===== config.mk =====
export PLATFORM = ihp-sg13g2
export DESIGN_NAME = cpu_seq
export DESIGN_NICKNAME = d
export VERILOG_FILES = /design/src/rtl/cpu_pkg.sv /design/src/rtl/cpu_seq_alu.sv /design/src/rtl/cpu_seq.sv
export SDC_FILE = /design/constraint.sdc
export NUM_CORES = 1
export LEC_CHECK = 0
export BUFFER_PORTS_ARGS = -buffer_cell sg13g2_buf_2
export CAP_MARGIN = 40
export CORE_MARGIN = 20
export CORE_UTILIZATION = 45
export CTS_CLUSTER_SIZE = 5
export DETAILED_ROUTE_END_ITERATION = 10
export PLACE_DENSITY = 0.72
export SKIP_CTS_REPAIR_TIMING = 1
export SLEW_MARGIN = 5
export SYNTH_ARGS = -nofsm -noshare
export SYNTH_HDL_FRONTEND = slang
export SYNTH_SLANG_ARGS = --single-unit

===== constraint.sdc =====
create_clock -name clk -period 18.37 [get_ports clk]
set_input_delay 4.5925 -clock clk [delete_from_list [all_inputs] [get_ports clk]]
set_output_delay 4.5925 -clock clk [all_outputs]
set_load 0.02 [all_outputs]

===== src/rtl/cpu_pkg.sv =====
// cpu_pkg: shared ISA constants and FSM state encoding
// for the multicycle accumulator core.
package cpu_pkg;

  localparam logic [3:0] OP_MOV  = 4'b0000;
  localparam logic [3:0] OP_ADD  = 4'b0001;
  localparam logic [3:0] OP_SUB  = 4'b0010;
  localparam logic [3:0] OP_MUL  = 4'b0011;
  localparam logic [3:0] OP_DIV  = 4'b0100;
  localparam logic [3:0] OP_IN   = 4'b0111;
  localparam logic [3:0] OP_OUT  = 4'b1000;
  localparam logic [3:0] OP_STOP = 4'b1111;

  localparam int         IND       = 3;
  localparam logic [3:0] MOV_CONST = 4'b1000;

  typedef enum logic [3:0] {
    S_INIT,
    S_FETCH0,
    S_FETCH1,
    S_DECODE,
    S_FETCH2,
    S_FETCH3,
    S_RD2,
    S_CAP2,
    S_RD3,
    S_CAP3,
    S_RDP1,
    S_CAPP1,
    S_IN_WAIT,
    S_WR,
    S_OUT,
    S_HALT
  } state_t;

endpackage


===== src/rtl/cpu_seq_alu.sv =====
// cpu_seq_alu: unsigned modulo arithmetic unit;
// divide by zero yields zero.
module cpu_seq_alu
  import cpu_pkg::*;
#(
  parameter int DW = 16
) (
  input  logic [3:0]    oc,
  input  logic [DW-1:0] a,
  input  logic [DW-1:0] b,
  output logic [DW-1:0] f
);

  always_comb begin
    f = a;
    case (oc)
      OP_ADD: f = a + b;
      OP_SUB: f = a - b;
      OP_MUL: f = a * b;
      OP_DIV: f = (b == '0) ? '0 : a / b;
      default: f = a;
    endcase
  end

endmodule


===== src/rtl/cpu_seq.sv =====
// cpu_seq: multicycle accumulator CPU with direct/indirect
// operands, single-port sync memory, IN/OUT handshakes.
module cpu_seq
  import cpu_pkg::*;
#(
  parameter int DATA_WIDTH = 16,
  parameter int ADDR_WIDTH = 6,
  parameter int PC_INIT    = 8,
  parameter int SP_INIT    = 2**ADDR_WIDTH-1
) (
  input  logic                  clk,
  input  logic                  rst_n,
  input  logic [DATA_WIDTH-1:0] mem_in,
  input  logic [DATA_WIDTH-1:0] in,
  input  logic                  in_valid,
  output logic                  mem_we,
  output logic [ADDR_WIDTH-1:0] mem_addr,
  output logic [DATA_WIDTH-1:0] mem_data,
  output logic [DATA_WIDTH-1:0] out,
  output logic                  out_valid,
  output logic                  in_ready,
  output logic                  halted,
  output logic [ADDR_WIDTH-1:0] pc,
  output logic [ADDR_WIDTH-1:0] sp
);

  state_t state, state_nx, dest_nx;

  logic [15:0]           ir;
  logic [DATA_WIDTH-1:0] a_q, b_q, alu_f;
  logic [ADDR_WIDTH-1:0] ptr, p1;
  logic                  ptr_ok, p1_ok;

  logic [3:0] op, f1, f2, f3;
  logic [ADDR_WIDTH-1:0] fa1, fa2, fa3, wa, mem_ptr;
  logic is_mov, is_in, is_out, is_stop, is_arith, movc;

  assign op  = ir[15:12];
  assign f1  = ir[11:8];
  assign f2  = ir[7:4];
  assign f3  = ir[3:0];
  assign fa1 = ADDR_WIDTH'(ir[10:8]);
  assign fa2 = ADDR_WIDTH'(ir[6:4]);
  assign fa3 = ADDR_WIDTH'(ir[2:0]);
  assign wa  = f1[IND] ? p1 : fa1;
  assign mem_ptr = mem_in[ADDR_WIDTH-1:0];

  assign is_mov   = (op == OP_MOV);
  assign is_in    = (op == OP_IN);
  assign is_out   = (op == OP_OUT);
  assign is_stop  = (op == OP_STOP);
  assign is_arith = op inside {OP_ADD, OP_SUB, OP_MUL, OP_DIV};
  assign movc     = is_mov && (f3 == MOV_CONST);

  assign in_ready = (state == S_IN_WAIT);
  assign halted   = (state == S_HALT);

  cpu_seq_alu #(.DW(DATA_WIDTH)) u_alu (
    .oc (op),
    .a  (b_q),
    .b  (mem_in),
    .f  (alu_f)
  );

  always_ff @(posedge clk or negedge rst_n) begin
    if (!rst_n) state <= S_INIT;
    else        state <= state_nx;
  end

  always_comb begin
    state_nx = state;
    dest_nx  = S_RD2;
    mem_we   = 1'b0;
    mem_addr = '0;
    mem_data = '0;
    if (is_in)     dest_nx = S_IN_WAIT;
    else if (movc) dest_nx = S_FETCH2;
    unique case (state)
      S_INIT:   state_nx = S_FETCH0;
      S_FETCH0: begin
        mem_addr = pc;
        state_nx = S_FETCH1;
      end
      S_FETCH1: state_nx = S_DECODE;
      S_DECODE: begin
        unique case (1'b1)
          is_out:  state_nx = S_RDP1;
          is_stop: state_nx = S_HALT;
          (is_mov | is_in | is_arith):
            state_nx = f1[IND] ? S_RDP1 : dest_nx;
          default: state_nx = S_FETCH0;
        endcase
      end
      S_RDP1: begin
        mem_addr = p1_ok ? p1 : fa1;
        state_nx = (f1[IND] && !p1_ok) ? S_CAPP1 : S_OUT;
      end
      S_CAPP1:  state_nx = is_out ? S_RDP1 : dest_nx;
      S_FETCH2: begin
        mem_addr = pc;
        state_nx = S_FETCH3;
      end
      S_FETCH3: state_nx = S_RD3;
      S_RD2: begin
        mem_addr = ptr_ok ? ptr : fa2;
        state_nx = S_CAP2;
      end
      S_CAP2: begin
        if (f2[IND] && !ptr_ok) state_nx = S_RD2;
        else                    state_nx = is_mov ? S_WR : S_RD3;
      end
      S_RD3: begin
        mem_addr = ptr_ok ? ptr : fa3;
        state_nx = S_CAP3;
      end
      S_CAP3: begin
        // the MOV-constant marker overlaps the IND bit of F3
        if (f3[IND] && !ptr_ok && !is_mov) state_nx = S_RD3;
        else                               state_nx = S_WR;
      end
      S_IN_WAIT: if (in_valid) state_nx = S_WR;
      S_WR: begin
        mem_we   = 1'b1;
        mem_addr = wa;
        mem_data = a_q;
        state_nx = S_FETCH0;
      end
      S_OUT:  state_nx = S_FETCH0;
      S_HALT: state_nx = S_HALT;
      default: state_nx = S_INIT;
    endcase
  end

  always_ff @(posedge clk or negedge rst_n) begin
    if (!rst_n) begin
      pc     <= '0;
      sp     <= '0;
      ir     <= '0;
      a_q    <= '0;
      b_q    <= '0;
      ptr    <= '0;
      p1     <= '0;
      ptr_ok <= 1'b0;
      p1_ok  <= 1'b0;
    end else begin
      unique case (state)
        S_INIT: begin
          pc <= ADDR_WIDTH'(PC_INIT);
          sp <= ADDR_WIDTH'(SP_INIT);
        end
        S_FETCH1: begin
          ir     <= mem_in[15:0];
          pc     <= pc + 1'b1;
          ptr_ok <= 1'b0;
          p1_ok  <= 1'b0;
        end
        S_CAPP1: begin
          p1    <= mem_ptr;
          p1_ok <= 1'b1;
        end
        S_FETCH3: begin
          b_q <= mem_in;
          pc  <= pc + 1'b1;
        end
        S_CAP2: begin
          if (f2[IND] && !ptr_ok) begin
            ptr    <= mem_ptr;
            ptr_ok <= 1'b1;
          end else begin
            b_q    <= mem_in;
            a_q    <= mem_in;
            ptr_ok <= 1'b0;
          end
        end
        S_CAP3: begin
          if (f3[IND] && !ptr_ok && !is_mov) begin
            ptr    <= mem_ptr;
            ptr_ok <= 1'b1;
          end else begin
            a_q    <= alu_f;
            ptr_ok <= 1'b0;
          end
        end
        S_IN_WAIT: if (in_valid) a_q <= in;
        default: ;
      endcase
    end
  end

  always_ff @(posedge clk or negedge rst_n) begin
    if (!rst_n) begin
      out       <= '0;
      out_valid <= 1'b0;
    end else begin
      out_valid <= (state == S_OUT);
      if (state == S_OUT) out <= mem_in;
    end
  end

endmodule

# --- After elaboration in Yosys (flattened, before gate mapping) ---
# Cells that the tools add are included.
classes:
  n_div: 1
  n_eq_ne: 28
  n_addsub: 3
  mux: 33
  bitwise: 2
  n_reduce_logical: 24
  n_mul: 1
op_table:
  columns: ["operator", "n"]
  rows:
  - ["$mux W16", 5]
  - ["$pmux W16 S4", 1]
  - ["$pmux W4 S14", 1]
  - ["$pmux W16 S3", 1]
  - ["$eq A4 B4 Y1 const B", 11]
  - ["$mux W6", 6]
  - ["$pmux W16 S2", 1]
  - ["$pmux W6 S5", 1]
  - ["$eq A4 B3 Y1 const B", 6]
  - ["$pmux W6 S2", 2]
  - ["$mux W4", 5]
  - ["$add A16 B16 Y16", 1]
  - ["$div A16 B16 Y16", 1]
  - ["$eq A4 B2 Y1 const B", 4]
  - ["$logic_not A16 Y1", 1]
  - ["$mul A16 B16 Y16", 1]
  - ["$sub A16 B16 Y16", 1]
  - ["$pmux W4 S3", 1]
  - ["$ne A2 B2 Y1 const B", 5]
  - ["$mux W3", 3]
  - ["$eq A4 B1 Y1 const B", 2]
  - ["$logic_not A4 Y1", 2]
  - ["$reduce_bool A2 Y1", 4]
  - ["$add A6 B1 Y6 const B", 1]
  - ["other kinds (14)", 25]
word_totals:
  reg_bits: 90
  out_inout_bits: 54

# --- Logic depth before layout (Yosys ltp) ---
# Gate-level depths: netlist (run 1).
depth:
  ltp_word: 7
  mapped_depth: 134

# --- Hierarchy ---
# A second synthesis (run 1) with hierarchy kept.
hier_totals:
  cells_unflattened: 3404
  area_unflattened_um2: 39356.7
modules_own_cells:
  columns: ["mod", "cells_per_inst", "area_each_um2", "seq_area_each_um2", "n_inst"]
  rows:
  - ["cpu_seq_alu", 2936, 31047.9, 0.0, 1]
  - ["cpu_seq", 468, 8308.7, 4409.0, 1]

# --- Least setup slack after synthesis (run 1) ---
# Ideal clock, no wire load.
synth_timing:
  path_kind: "input to register"
  start: "input mem_in[7]"
  end: "register a_q[0]"
  path_slack_ns: -0.174
  required_time_ns: 18.245
  arrival_time_ns: 18.419
  path_buffers: 44
  setup_ns: 0.125
  path_stages: 130
  path_cell_list: "buf_8 nor4_2 and4_1 buf_8 a221oi_1 buf_4 o21ai_1 buf_4 or3_1 and3_2 buf_4 a21o_1 buf_8 nor3_2 nor4_2 buf_8 nor4_2 nor4_2 [... 94 more ...] nor4_1 nor4_2 nand3b_1 a21o_1 a22oi_1 buf_4 o21ai_1 buf_4 or3_1 and4_1 buf_2 o21ai_1 a221oi_1 o21ai_1 a21o_1 nand3_1 a221oi_1 o21ai_1"
synth_between:
  elab_chain_len: 5
  word_cells_on_any_way: 6
  classes_between: "div: 1; mux: 4; reduce/logical: 1"
synth_lines:
  columns: ["element", "line", "text"]
  rows:
  - ["from (decl)", "cpu_seq.sv:13", "input logic [DATA_WIDTH-1:0] mem_in,"]
  - ["$div A16 B16 Y16 / $logic_not A16 Y1 (equally long branches)", "cpu_seq_alu.sv:20", "OP_DIV: f = (b == '0) ? '0 : a / b;"]
  - ["$mux W16 *", "cpu_seq_alu.sv:20", null]
  - ["$pmux W16 S4 *", "cpu_seq_alu.sv:16", "case (oc)"]
  - ["$mux W16 *", "cpu_seq.sv:176", "if (f3[IND] && !ptr_ok && !is_mov) begin"]
  - ["$pmux W16 S3 *", "cpu_seq.sv:146", "unique case (state)"]
  - ["to (signal assigned)", "cpu_seq.sv:171", "a_q <= mem_in;"]
  - ["to (signal assigned)", "cpu_seq.sv:180", "a_q <= alu_f;"]
  - ["to (signal assigned)", "cpu_seq.sv:184", "S_IN_WAIT: if (in_valid) a_q <= in;"]
  - ["to (decl)", "cpu_seq.sv:30", "logic [DATA_WIDTH-1:0] a_q, b_q, alu_f;"]
# Every way passes the cells marked *; elsewhere a longest branch is shown, timed or not. The select of a mux whose other input is x is not followed.
# A chain may end at the register's enable or synchronous reset.

# --- Worst setup path after layout (run 1) ---
layout_timing:
  start: "input mem_in[14]"
  end: "register a_q[0]"
# Same word-level chain as after synthesis.

==> results of run 1 <==
==> cell usage in the layout, fill, tap and decap left out, drive strengths merged <==
cell type,instances
nor3,115
nor2,343
xor2,90
and3,44
and4,29
dfrbpq,90
nand3,118
o21ai,328
a221oi,115
xnor2,308
mux2,55
or4,30
nand2b,70
or2,56
nor4,52
nor2b,46
or3,23
a22oi,81
inv,94
nand4,55
nand3b,16
buf,1037
nand2,474
a21o,84
and2,101
a21oi,243
==> worst max-delay path: cells and delay by family <==
| kind | cells | cell delay, ns |
|---|---|---|
| AND/OR/NAND/NOR | 45 | 5.27 |
| XOR/XNOR | 3 | 0.46 |
| AO/OA/AOI/OAI | 35 | 5.15 |
| buffers and inverters | 29 | 3.40 |
| multiplexers | 1 | 0.19 |
==> cell families after synthesis <==
| family | synth area share |
|---|---|
| xor+xnor | 0.143 |
| buf+inv | 0.158 |
| mux | 0.0248 |
| flops | 0.109 |
| compound gates | 0.219 |
| simple gates | 0.346 |
==> per-stage QoR <==
step	setup TNS [ns]	util	setup WS, ns	hold slack (ns)	instance area, um^2
global placement	-0.172	0.472	-0.172	0.274	41700
detailed placement	-0.624	0.472	-0.464	0.279	41700
CTS	-0.287	0.481	-0.287	0.285	42500
floorplan	-0.00908	-	-0.00908	0.260	40600
global route	-2.67	0.493	-1.61	0.295	43600
finish	-0.773	0.493	-0.583	0.280	43600
==> synth_stat cells (all sizes together) <==
library cell	number
a21o	84
a21oi	243
a221oi	115
a22oi	81
and2	101
and3	44
and4	29
buf	448
dfrbpq	90
inv	88
mux2	55
nand2	474
nand2b	70
nand3	118
nand3b	16
nand4	55
nor2	343
nor2b	46
nor3	115
nor4	52
o21ai	328
or2	56
or3	23
or4	30
xnor2	308
xor2	90
==> sequential cells by signal, indices dropped and copies added (netlist names) <==
signal	cells
b_q	16
p1_ok	1
ptr	6
state	4
a_q	16
out	16
p1	6
sp	1
out_valid	1
ptr_ok	1
pc	6
ir	16
==> routing by layer <==
layer	wire length (um)	share of wire
Metal5	807	0.0074
Metal2	48000	0.44
Metal4	10300	0.094
Metal3	50100	0.46
==> worst paths after layout <==
path,startpoint,endpoint,slack (ns),cells after the start
setup / recovery,mem_in[14],a_q[0]$_DFFE_PN0P_,-0.58,113
hold / removal,a_q[2]$_DFFE_PN0P_,a_q[2]$_DFFE_PN0P_,0.28,2
setup reg to reg,b_q[13]$_DFFE_PN0P_,a_q[0]$_DFFE_PN0P_,3.72,110
hold reg to reg,a_q[2]$_DFFE_PN0P_,a_q[2]$_DFFE_PN0P_,0.28,2
max in group asynchronous,rst_n,ptr[0]$_DFFE_PN0P_,12.97,4
min in group asynchronous,rst_n,out_valid$_DFF_PN0_,4.63,1
==> layout make-up <==
cell class | instances | area [um^2]
clock inverters | 6 | 32.7
fillers | 5542 | 44800
multi-input cells | 2876 | 29800
flip-flops and latches | 90 | 4410
repair buffers | 1020 | 7990
clock buffers | 17 | 771
inverters | 88 | 504
==> metrics.csv, run 1 <==
metric,value,unit
status,"complete, but fails checks",
violations,"fanout limit, setup timing",
clk_pin_slew,0.03,ns
cts_sinks,90,
worstSetupPathType,input pin to flop,
start_util,0.458,
diodes,0,
vias,27030,
drive_gt1_frac,0.0820,
clock.fmax,52.8,MHz
ys_top_cells_by_area,"xnor2_1 11%, dfrbpq_1 11%, nand2_1 8.3%",
io-pin-count,89,
grt_max_degree,17,
synth-seq-area-share,0.109,
netlist-cell-type-count,42,
crit_required,18.46,ns
antenna_found_initial,0,
yosysTopAreaCell,xnor2_1,
area_growth_syn_to_layout,7.73,%
io_buffers,88,
dr.pass1.iters,5,
hold_path.class,flop to flop,
cp_max_fo,8,
top_usage_layer,Metal2,
grt_use_total,0.115,
grt-ovfl-total,0,
hpwl,89500,um
postSynthRegisterBits,90,
drv_fanout,1,
grt_use_metal3,0.197,
numCtsBuffers,17,
synth-warning-count,1,
rsz0062_at_grt,yes,
critPathLaunchType,input pin,
die_h,340,um
dpl.cell_count,3978,
wirelength,109000,um
cts_max_path_buffers,2,
wl_per_cell,26.7,um
nets,4128,
post_layout_nonfiller_instances,4097,
slowest_stage,or4_1,
post-route-min-period,18.95,ns
synth.top_cell.area_share,0.111,
crit_top_cell,buf_2,
period_share,1.03,
clock_skew,0.0244,ns
drt_iter0_markers,1899,
slew_viol_final,0,
slew_headroom,0.693,
dieArea,0.115,mm^2
grtUsagemetal4,0.00787,
core_area,0.0883,mm^2
synth_fp_nets,3537,
grt_util_metal2,0.262,
vias_per_cell,6.60,
cp-end-kind,flop,
worst_path_largest_cell_delay,0.27,ns
taps,0,
first_global_vias,24661,
clock_latency,0.23,ns
drc,0,
htree_levels,4,
num_rows,78,
place_congestion,0.554,
synth_area,0.0404,mm^2
syn_avg_cell_area,11.5,um^2
postRouteAntennaNets,0,
fin_ws,-0.583,ns
hold_viol_final,0,
cts_root_buf,buf_16,
drv_cap,0,
syn_inst,3502,
die_w,340,um
grt_pass1_wl,162000,um
worst_pin_slew,0.771,ns
cts_tree,done,
setup_viol,2,
worst-endpoint-arrival,19.05,ns
Power of run 1 is left out: the tool's default activity adds up to more than one toggle a clock period on the data nets, which glitch-free logic cannot reach.
==> inputs of run 2 (changes only) <==
--- a/config.mk
+++ b/config.mk
@@ -12,6 +12,7 @@
 export CTS_CLUSTER_SIZE = 5
 export DETAILED_ROUTE_END_ITERATION = 10
 export PLACE_DENSITY = 0.72
+export SETUP_SLACK_MARGIN = 0.05
 export SKIP_CTS_REPAIR_TIMING = 1
 export SLEW_MARGIN = 5
 export SYNTH_ARGS = -nofsm -noshare
==> run 2 against run 1 <==
Compared with the run above:
- the flow still finishes with violations (fanout limit, setup timing)
- core utilization hardly changed
- global-route usage unchanged
- cell area about the same
- hold slack worse by 0.00053 ns
- final cell count barely moved
- critical path depth stayed put
- routed wire length about the same
- register-to-register slack got worse by 0.03 ns
- sequential cell count unchanged
- clock-buffer cell count unchanged
- critical path type unchanged
==> metrics.csv, run 2 (same netlist as run 1, synthesis figures left out) <==
metric,value,unit,change
status,"complete, but fails checks",,
violations,"fanout limit, setup timing",,
hpwl,89500,um,unchanged
whs,0.279,ns,-0.000530 ns
fin_tns_setup,-0.842,ns,-0.0688 ns
post-route-min-period,18.99,ns,+0.0359 ns
num_rows,78,,unchanged
cp-end-kind,flop,,
rsz0062_at_grt,yes,,
start_util,0.458,,unchanged
numCtsBuffers,17,,unchanged
startpoint,mem_in[14],,
hold_path.class,flop to flop,,
layout_commonest_cell,buf_1,,
first_global_vias,24661,,unchanged
wl_per_cell,26.7,um,about the same
grt_max_degree,17,,unchanged
drv_fanout,1,,unchanged
slew_headroom,0.692,,-0.000772
grt-ovfl-total,0,,unchanged
dpl.cell_count,3978,,unchanged
cts_root_buf,buf_16,,
hold_viol_final,0,,unchanged
slew_viol_final,0,,unchanged
dr.pass1.iters,5,,unchanged
post_layout_nonfiller_instances,4094,,-0.073%
worst-endpoint-arrival,19.08,ns,+0.03 ns
fin_ws,-0.619,ns,-0.0359 ns
endpoint,a_q[0]$_DFFE_PN0P_,,
slowest_stage,or4_1,,
reg2reg_depth,110,,unchanged
cts_max_path_buffers,2,,unchanged
r2r-end,a_q[0]$_DFFE_PN0P_,,
area_growth_syn_to_layout,7.66,%,about the same
worst-path-stages,113,,unchanged
fill_cells,5546,,+0.072%
drv_cap,0,,unchanged
place_congestion,0.554,,unchanged
worst_pin_slew,0.773,ns,+0.00194 ns
grt_use_total,0.115,,unchanged
htree_levels,4,,unchanged
drt_iter0_markers,2009,,+5.8%
cts_tree,done,,
crit_buf_inv,29,,unchanged
grt_pass1_wl,162000,um,unchanged
taps,0,,unchanged
vias_per_cell,6.60,,about the same
clock.fmax,52.7,MHz,-0.19%
nets,4125,,-0.073%
most-common-layout-cells,"829 x buf_1, 461 x nand2_1, 330 x nor2_1",,
drc,0,,unchanged
die_h,340,um,unchanged
r2r_slack,3.69,ns,-0.03 ns
clock_latency,0.23,ns,about the same
worst_path_largest_cell_delay,0.27,ns,about the same
antenna_found_initial,0,,unchanged
setup_viol,2,,unchanged
clock_skew,0.0245,ns,+0.0000895 ns
diodes,0,,unchanged
core_area,0.0883,mm^2,unchanged
worstReg2RegStart,b_q[13]$_DFFE_PN0P_,,
wirelength,109000,um,about the same
postRouteAntennaNets,0,,unchanged
dieArea,0.115,mm^2,unchanged
critPathLaunchType,input pin,,
vias,27005,,-0.092%
crit_top_cell,buf_2,,
cp_max_fo,8,,unchanged
io_buffers,88,,unchanged
period_share,1.03,,+0.00195
cpLargestDelayFamily,simple AND/OR/NAND/NOR gates,,
cts_sinks,90,,unchanged
clk_pin_slew,0.03,ns,about the same
worstSetupPathType,input pin to flop,,
drive_gt1_frac,0.0818,,-0.000184
io-pin-count,89,,unchanged
crit_required,18.46,ns,about the same
die_w,340,um,unchanged
## run 2: worst reg2reg max path: cells and delay by family (launching register included)
family                    cells  stage delay [ns]
DFF                           1             0.27
and+or+nand+nor              43             5.02
xor gates and xnor gates      3             0.47
AOI/OAI and AO/OA            37             5.57
muxes                         1             0.19
buffers and inverters        26             3.09
## run 2: how the worst min path moves through the flow
stage / to / slack [ns] / depth (start not counted) / start
floorplan: ir[7]$_DFFE_PN0P_ / 0.26 / 2 / ir[7]$_DFFE_PN0P_
global placement: ir[5]$_DFFE_PN0P_ / 0.27 / 2 / ir[5]$_DFFE_PN0P_
detailed placement: a_q[9]$_DFFE_PN0P_ / 0.28 / 2 / a_q[9]$_DFFE_PN0P_
CTS: a_q[2]$_DFFE_PN0P_ / 0.29 / 2 / a_q[2]$_DFFE_PN0P_
global route: a_q[2]$_DFFE_PN0P_ / 0.29 / 2 / a_q[2]$_DFFE_PN0P_
finish: a_q[2]$_DFFE_PN0P_ / 0.28 / 2 / a_q[2]$_DFFE_PN0P_
## run 2: metrics by stage
stage          area [um^2]  utilization  setup WS (ns)
2_1_floorplan        40600            -       -0.00908
3_3_place_gp         41700        0.472         -0.172
3_5_place_dp         41700        0.472         -0.464
4_1_cts              42500        0.481         -0.287
5_1_grt              43500        0.493          -1.60
6_report             43500        0.493         -0.619
## run 2: layer usage
| metal | up-vias | part of all wire | wire [um] | global-route usage |
|---|---|---|---|---|
| Metal1 | 13180 | - | - | - |
| Metal2 | 12181 | 0.44 | 47600 | 0.262 |
| Metal3 | 1571 | 0.46 | 50200 | 0.197 |
| Metal4 | 73 | 0.097 | 10600 | 0.00787 |
| Metal5 | - | 0.0059 | 648 | 0.000733 |
## run 2: layout make-up
type | instances | area, um^2 | share of cell area
multi-input cells | 2876 | 29800 | 0.686
repair buffers | 1017 | 7970 | 0.183
flip-flops and latches | 90 | 4410 | 0.101
clock buffers | 17 | 771 | 0.0177
inverters | 88 | 504 | 0.0116
clock inverters | 6 | 32.7 | 0.000750
Power of run 2 is left out for the same reason.
==> inputs of run 3 (changes only) <==
--- a/config.mk
+++ b/config.mk
@@ -5,13 +5,14 @@
 export SDC_FILE = /design/constraint.sdc
 export NUM_CORES = 1
 export LEC_CHECK = 0
+export ABC_AREA = 1
 export BUFFER_PORTS_ARGS = -buffer_cell sg13g2_buf_2
 export CAP_MARGIN = 40
 export CORE_MARGIN = 20
 export CORE_UTILIZATION = 45
-export CTS_CLUSTER_SIZE = 5
+export CTS_CLUSTER_SIZE = 8
 export DETAILED_ROUTE_END_ITERATION = 10
-export PLACE_DENSITY = 0.72
+export PLACE_DENSITY = 0.73
 export SETUP_SLACK_MARGIN = 0.05
 export SKIP_CTS_REPAIR_TIMING = 1
 export SLEW_MARGIN = 5
==> run 3 against run 2 <==
Compared with the run above:
- the flow still finishes with violations (fanout limit, setup timing)
- sequential share of layout area increased by 3.8 points
- cell area decreased by 27%
- first-iteration DRC count decreased by 34%
- core utilization decreased by 2.1 points
- via count decreased by 31%
- setup slack improved by 0.091 ns
- hold slack improved by 0.026 ns
- sequential cell count unchanged
- global-route usage decreased by 1.0 points
- area after synthesis decreased by 24%
- non-clock buffer count decreased by 569
- die area decreased by 22%
- critical path type unchanged
- largest cell class unchanged
==> metrics.csv, run 3 <==
metric,value,unit,change
status,"complete, but fails checks",,
violations,"fanout limit, setup timing",,
drc,0,,unchanged
final-seq-area,0.00441,mm^2,unchanged
hold_viol_final,0,,unchanged
num_rows,68,,-13%
crit_required,18.55,ns,+0.09 ns
hold_path.class,flop to flop,,
io_buffers,88,,unchanged
fill_cells,4193,,-24%
wl_per_cell,25.4,um,-4.8%
worst_pin_slew,0.502,ns,-0.271 ns
synth.top_cell.area_share,0.144,,+0.0336
die_w,301,um,-11%
wirelength,76000,um,-30%
vias,18689,,-31%
synth-warning-count,1,,unchanged
netlist-cell-type-count,38,,-9.5%
period_share,1.03,,-0.00494
crit_top_cell,nand2_2,,
multi_input_comb_area,0.0208,mm^2,-30%
synth_fp_nets,2722,,-23%
postSynthRegisterBits,90,,unchanged
clock.fmax,52.9,MHz,+0.48%
worstSetupPathType,input pin to flop,,
numCtsBuffers,17,,unchanged
syn_avg_cell_area,11.4,um^2,-1.4%
ys_top_cells_by_area,"dfrbpq_1 14%, nand2_1 11%, xnor2_1 7.7%",,
synth_area,0.0306,mm^2,-24%
syn_inst,2687,,-23%
area_growth_syn_to_layout,3.26,%,
dr.pass1.iters,5,,unchanged
core_area,0.0669,mm^2,-24%
start_util,0.457,,about the same
synth.most_common_cell,nand2_1,,
cts_sinks,90,,unchanged
place_congestion,0.532,,-4.0%
cts_max_path_buffers,2,,unchanged
grt-ovfl-total,0,,unchanged
synth_common_cells,"482 x nand2_1, 325 x nor2_1, 238 x inv_1, 207 x a21oi_1, 163 x xnor2_1",,
grt_use_total,0.105,,-0.0102
vias_per_cell,6.24,,-5.4%
hpwl,62200,um,-31%
rsz0062_at_grt,yes,,
antenna_found_initial,0,,unchanged
drv_fanout,1,,unchanged
layout_commonest_cell,nand2_1,,
slowest_stage,nor3_2,,
diodes,0,,unchanged
first_global_vias,16893,,-31%
cp-end-kind,flop,,
dieArea,0.0904,mm^2,-22%
slew_viol_final,0,,unchanged
fin_ws,-0.528,ns,+0.0908 ns
synthFlopType,dfrbpq_1,,
nets,3027,,-27%
io-pin-count,89,,unchanged
die_h,301,um,-11%
drive_gt1_frac,0.153,,+0.0710
worst-endpoint-arrival,19.08,ns,about the same
cts_root_buf,buf_8,,
taps,0,,unchanged
grt_max_degree,17,,unchanged
slew_headroom,0.800,,+0.108
drv_cap,0,,unchanged
postRouteAntennaNets,0,,unchanged
final_util,0.472,,-0.0206
yosysTopAreaCell,dfrbpq_1,,
cts_tree,done,,
synth-seq-area-share,0.144,,+0.0351
most-common-layout-cells,"467 x nand2_1, 331 x buf_1, 314 x nor2_1",,
grt_pass1_wl,113000,um,-31%
htree_levels,4,,unchanged
critPathLaunchType,input pin,,
clk_pin_slew,0.03,ns,about the same
drt_iter0_markers,1326,,-34%
clock_skew,0.0132,ns,-0.0113 ns
clock_latency,0.30,ns,+0.07 ns
post-route-min-period,18.90,ns,-0.0908 ns
cp_max_fo,8,,unchanged
setup_viol,1,,-1
worst_path_largest_cell_delay,0.19,ns,-0.08 ns
==> run 3: changes by cell type after synthesis, sizes merged, moves of 64 or more <==
| cell | change |
|---|---|
| o21ai | -193 |
| a21o | -64 |
| a221oi | -92 |
| nand2 | +128 |
| xnor2 | -145 |
| buf | -286 |
| and2 | -72 |
| inv | +199 |
| nor3 | -92 |
==> run 3: per-layer routing <==
layer   vias to the layer above  wire, um  global-route usage
Metal4                       16      7830              0.0134
Metal1                     9149         -                   -
Metal5                        -       179                   0
Metal2                     8510     37800               0.269
Metal3                     1014     30200               0.152
==> run 3: layout make-up <==
type                       count  area share
clock buffer                  17      0.0237
inverter                     287      0.0575
timing repair buffer         448       0.118
clock inverter                 6     0.00103
sequential                    90       0.140
multi-input combinational   2148       0.660
==> run 3: stage by stage <==
stage / setup WS (ns) / cell area (um^2) / hold WS, ns / TNS [ns] / cells
after floorplan: 1.00 / 30600 / 0.278 / 0 / 2687
after global placement: 0.0912 / 29700 / 0.293 / 0 / 2883
after detailed placement: -0.715 / 29700 / 0.293 / -0.715 / 2883
after CTS: -0.450 / 30500 / 0.305 / -0.450 / 2906
after global routing: -1.73 / 31600 / 0.318 / -2.89 / 2996
final: -0.528 / 31600 / 0.306 / -0.528 / 2996
==> run 3: path summary, 6_finish.rpt <==
path                                      end  cells after the start  slack [ns]                 from
max in group asynchronous   ir[2]$_DFFE_PN0P_                      7       12.35                rst_n
setup reg to reg           a_q[0]$_DFFE_PN0P_                    178        3.77  b_q[15]$_DFFE_PN0P_
setup / recovery           a_q[0]$_DFFE_PN0P_                    181       -0.53           mem_in[13]
min in group asynchronous  out[4]$_DFFE_PN0P_                      1        4.53                rst_n
hold reg to reg            out[3]$_DFFE_PN0P_                      2        0.31   out[3]$_DFFE_PN0P_
hold / removal             out[3]$_DFFE_PN0P_                      2        0.31   out[3]$_DFFE_PN0P_
==> run 3: cells by family (layout without fill, tap and decap cells) <==
logic type,count (synthesis),after routing,share of synthesized area
AND/OR/NAND/NOR,1373,1373,0.376
AO/OA/AOI/OAI,467,467,0.154
buffers and inverters,449,758,0.180
XOR/XNOR,308,308,0.146
flip-flops,90,90,0.144
==> run 3: worst max-delay path: cells and delay by family <==
family                    cells  cell delay (ns)
and+or+nand+nor             143            10.87
AOI/OAI and AO/OA            15             1.41
xor gates and xnor gates      1             0.17
buffers and inverters        22             2.04
Power of run 3 is left out for the same reason.
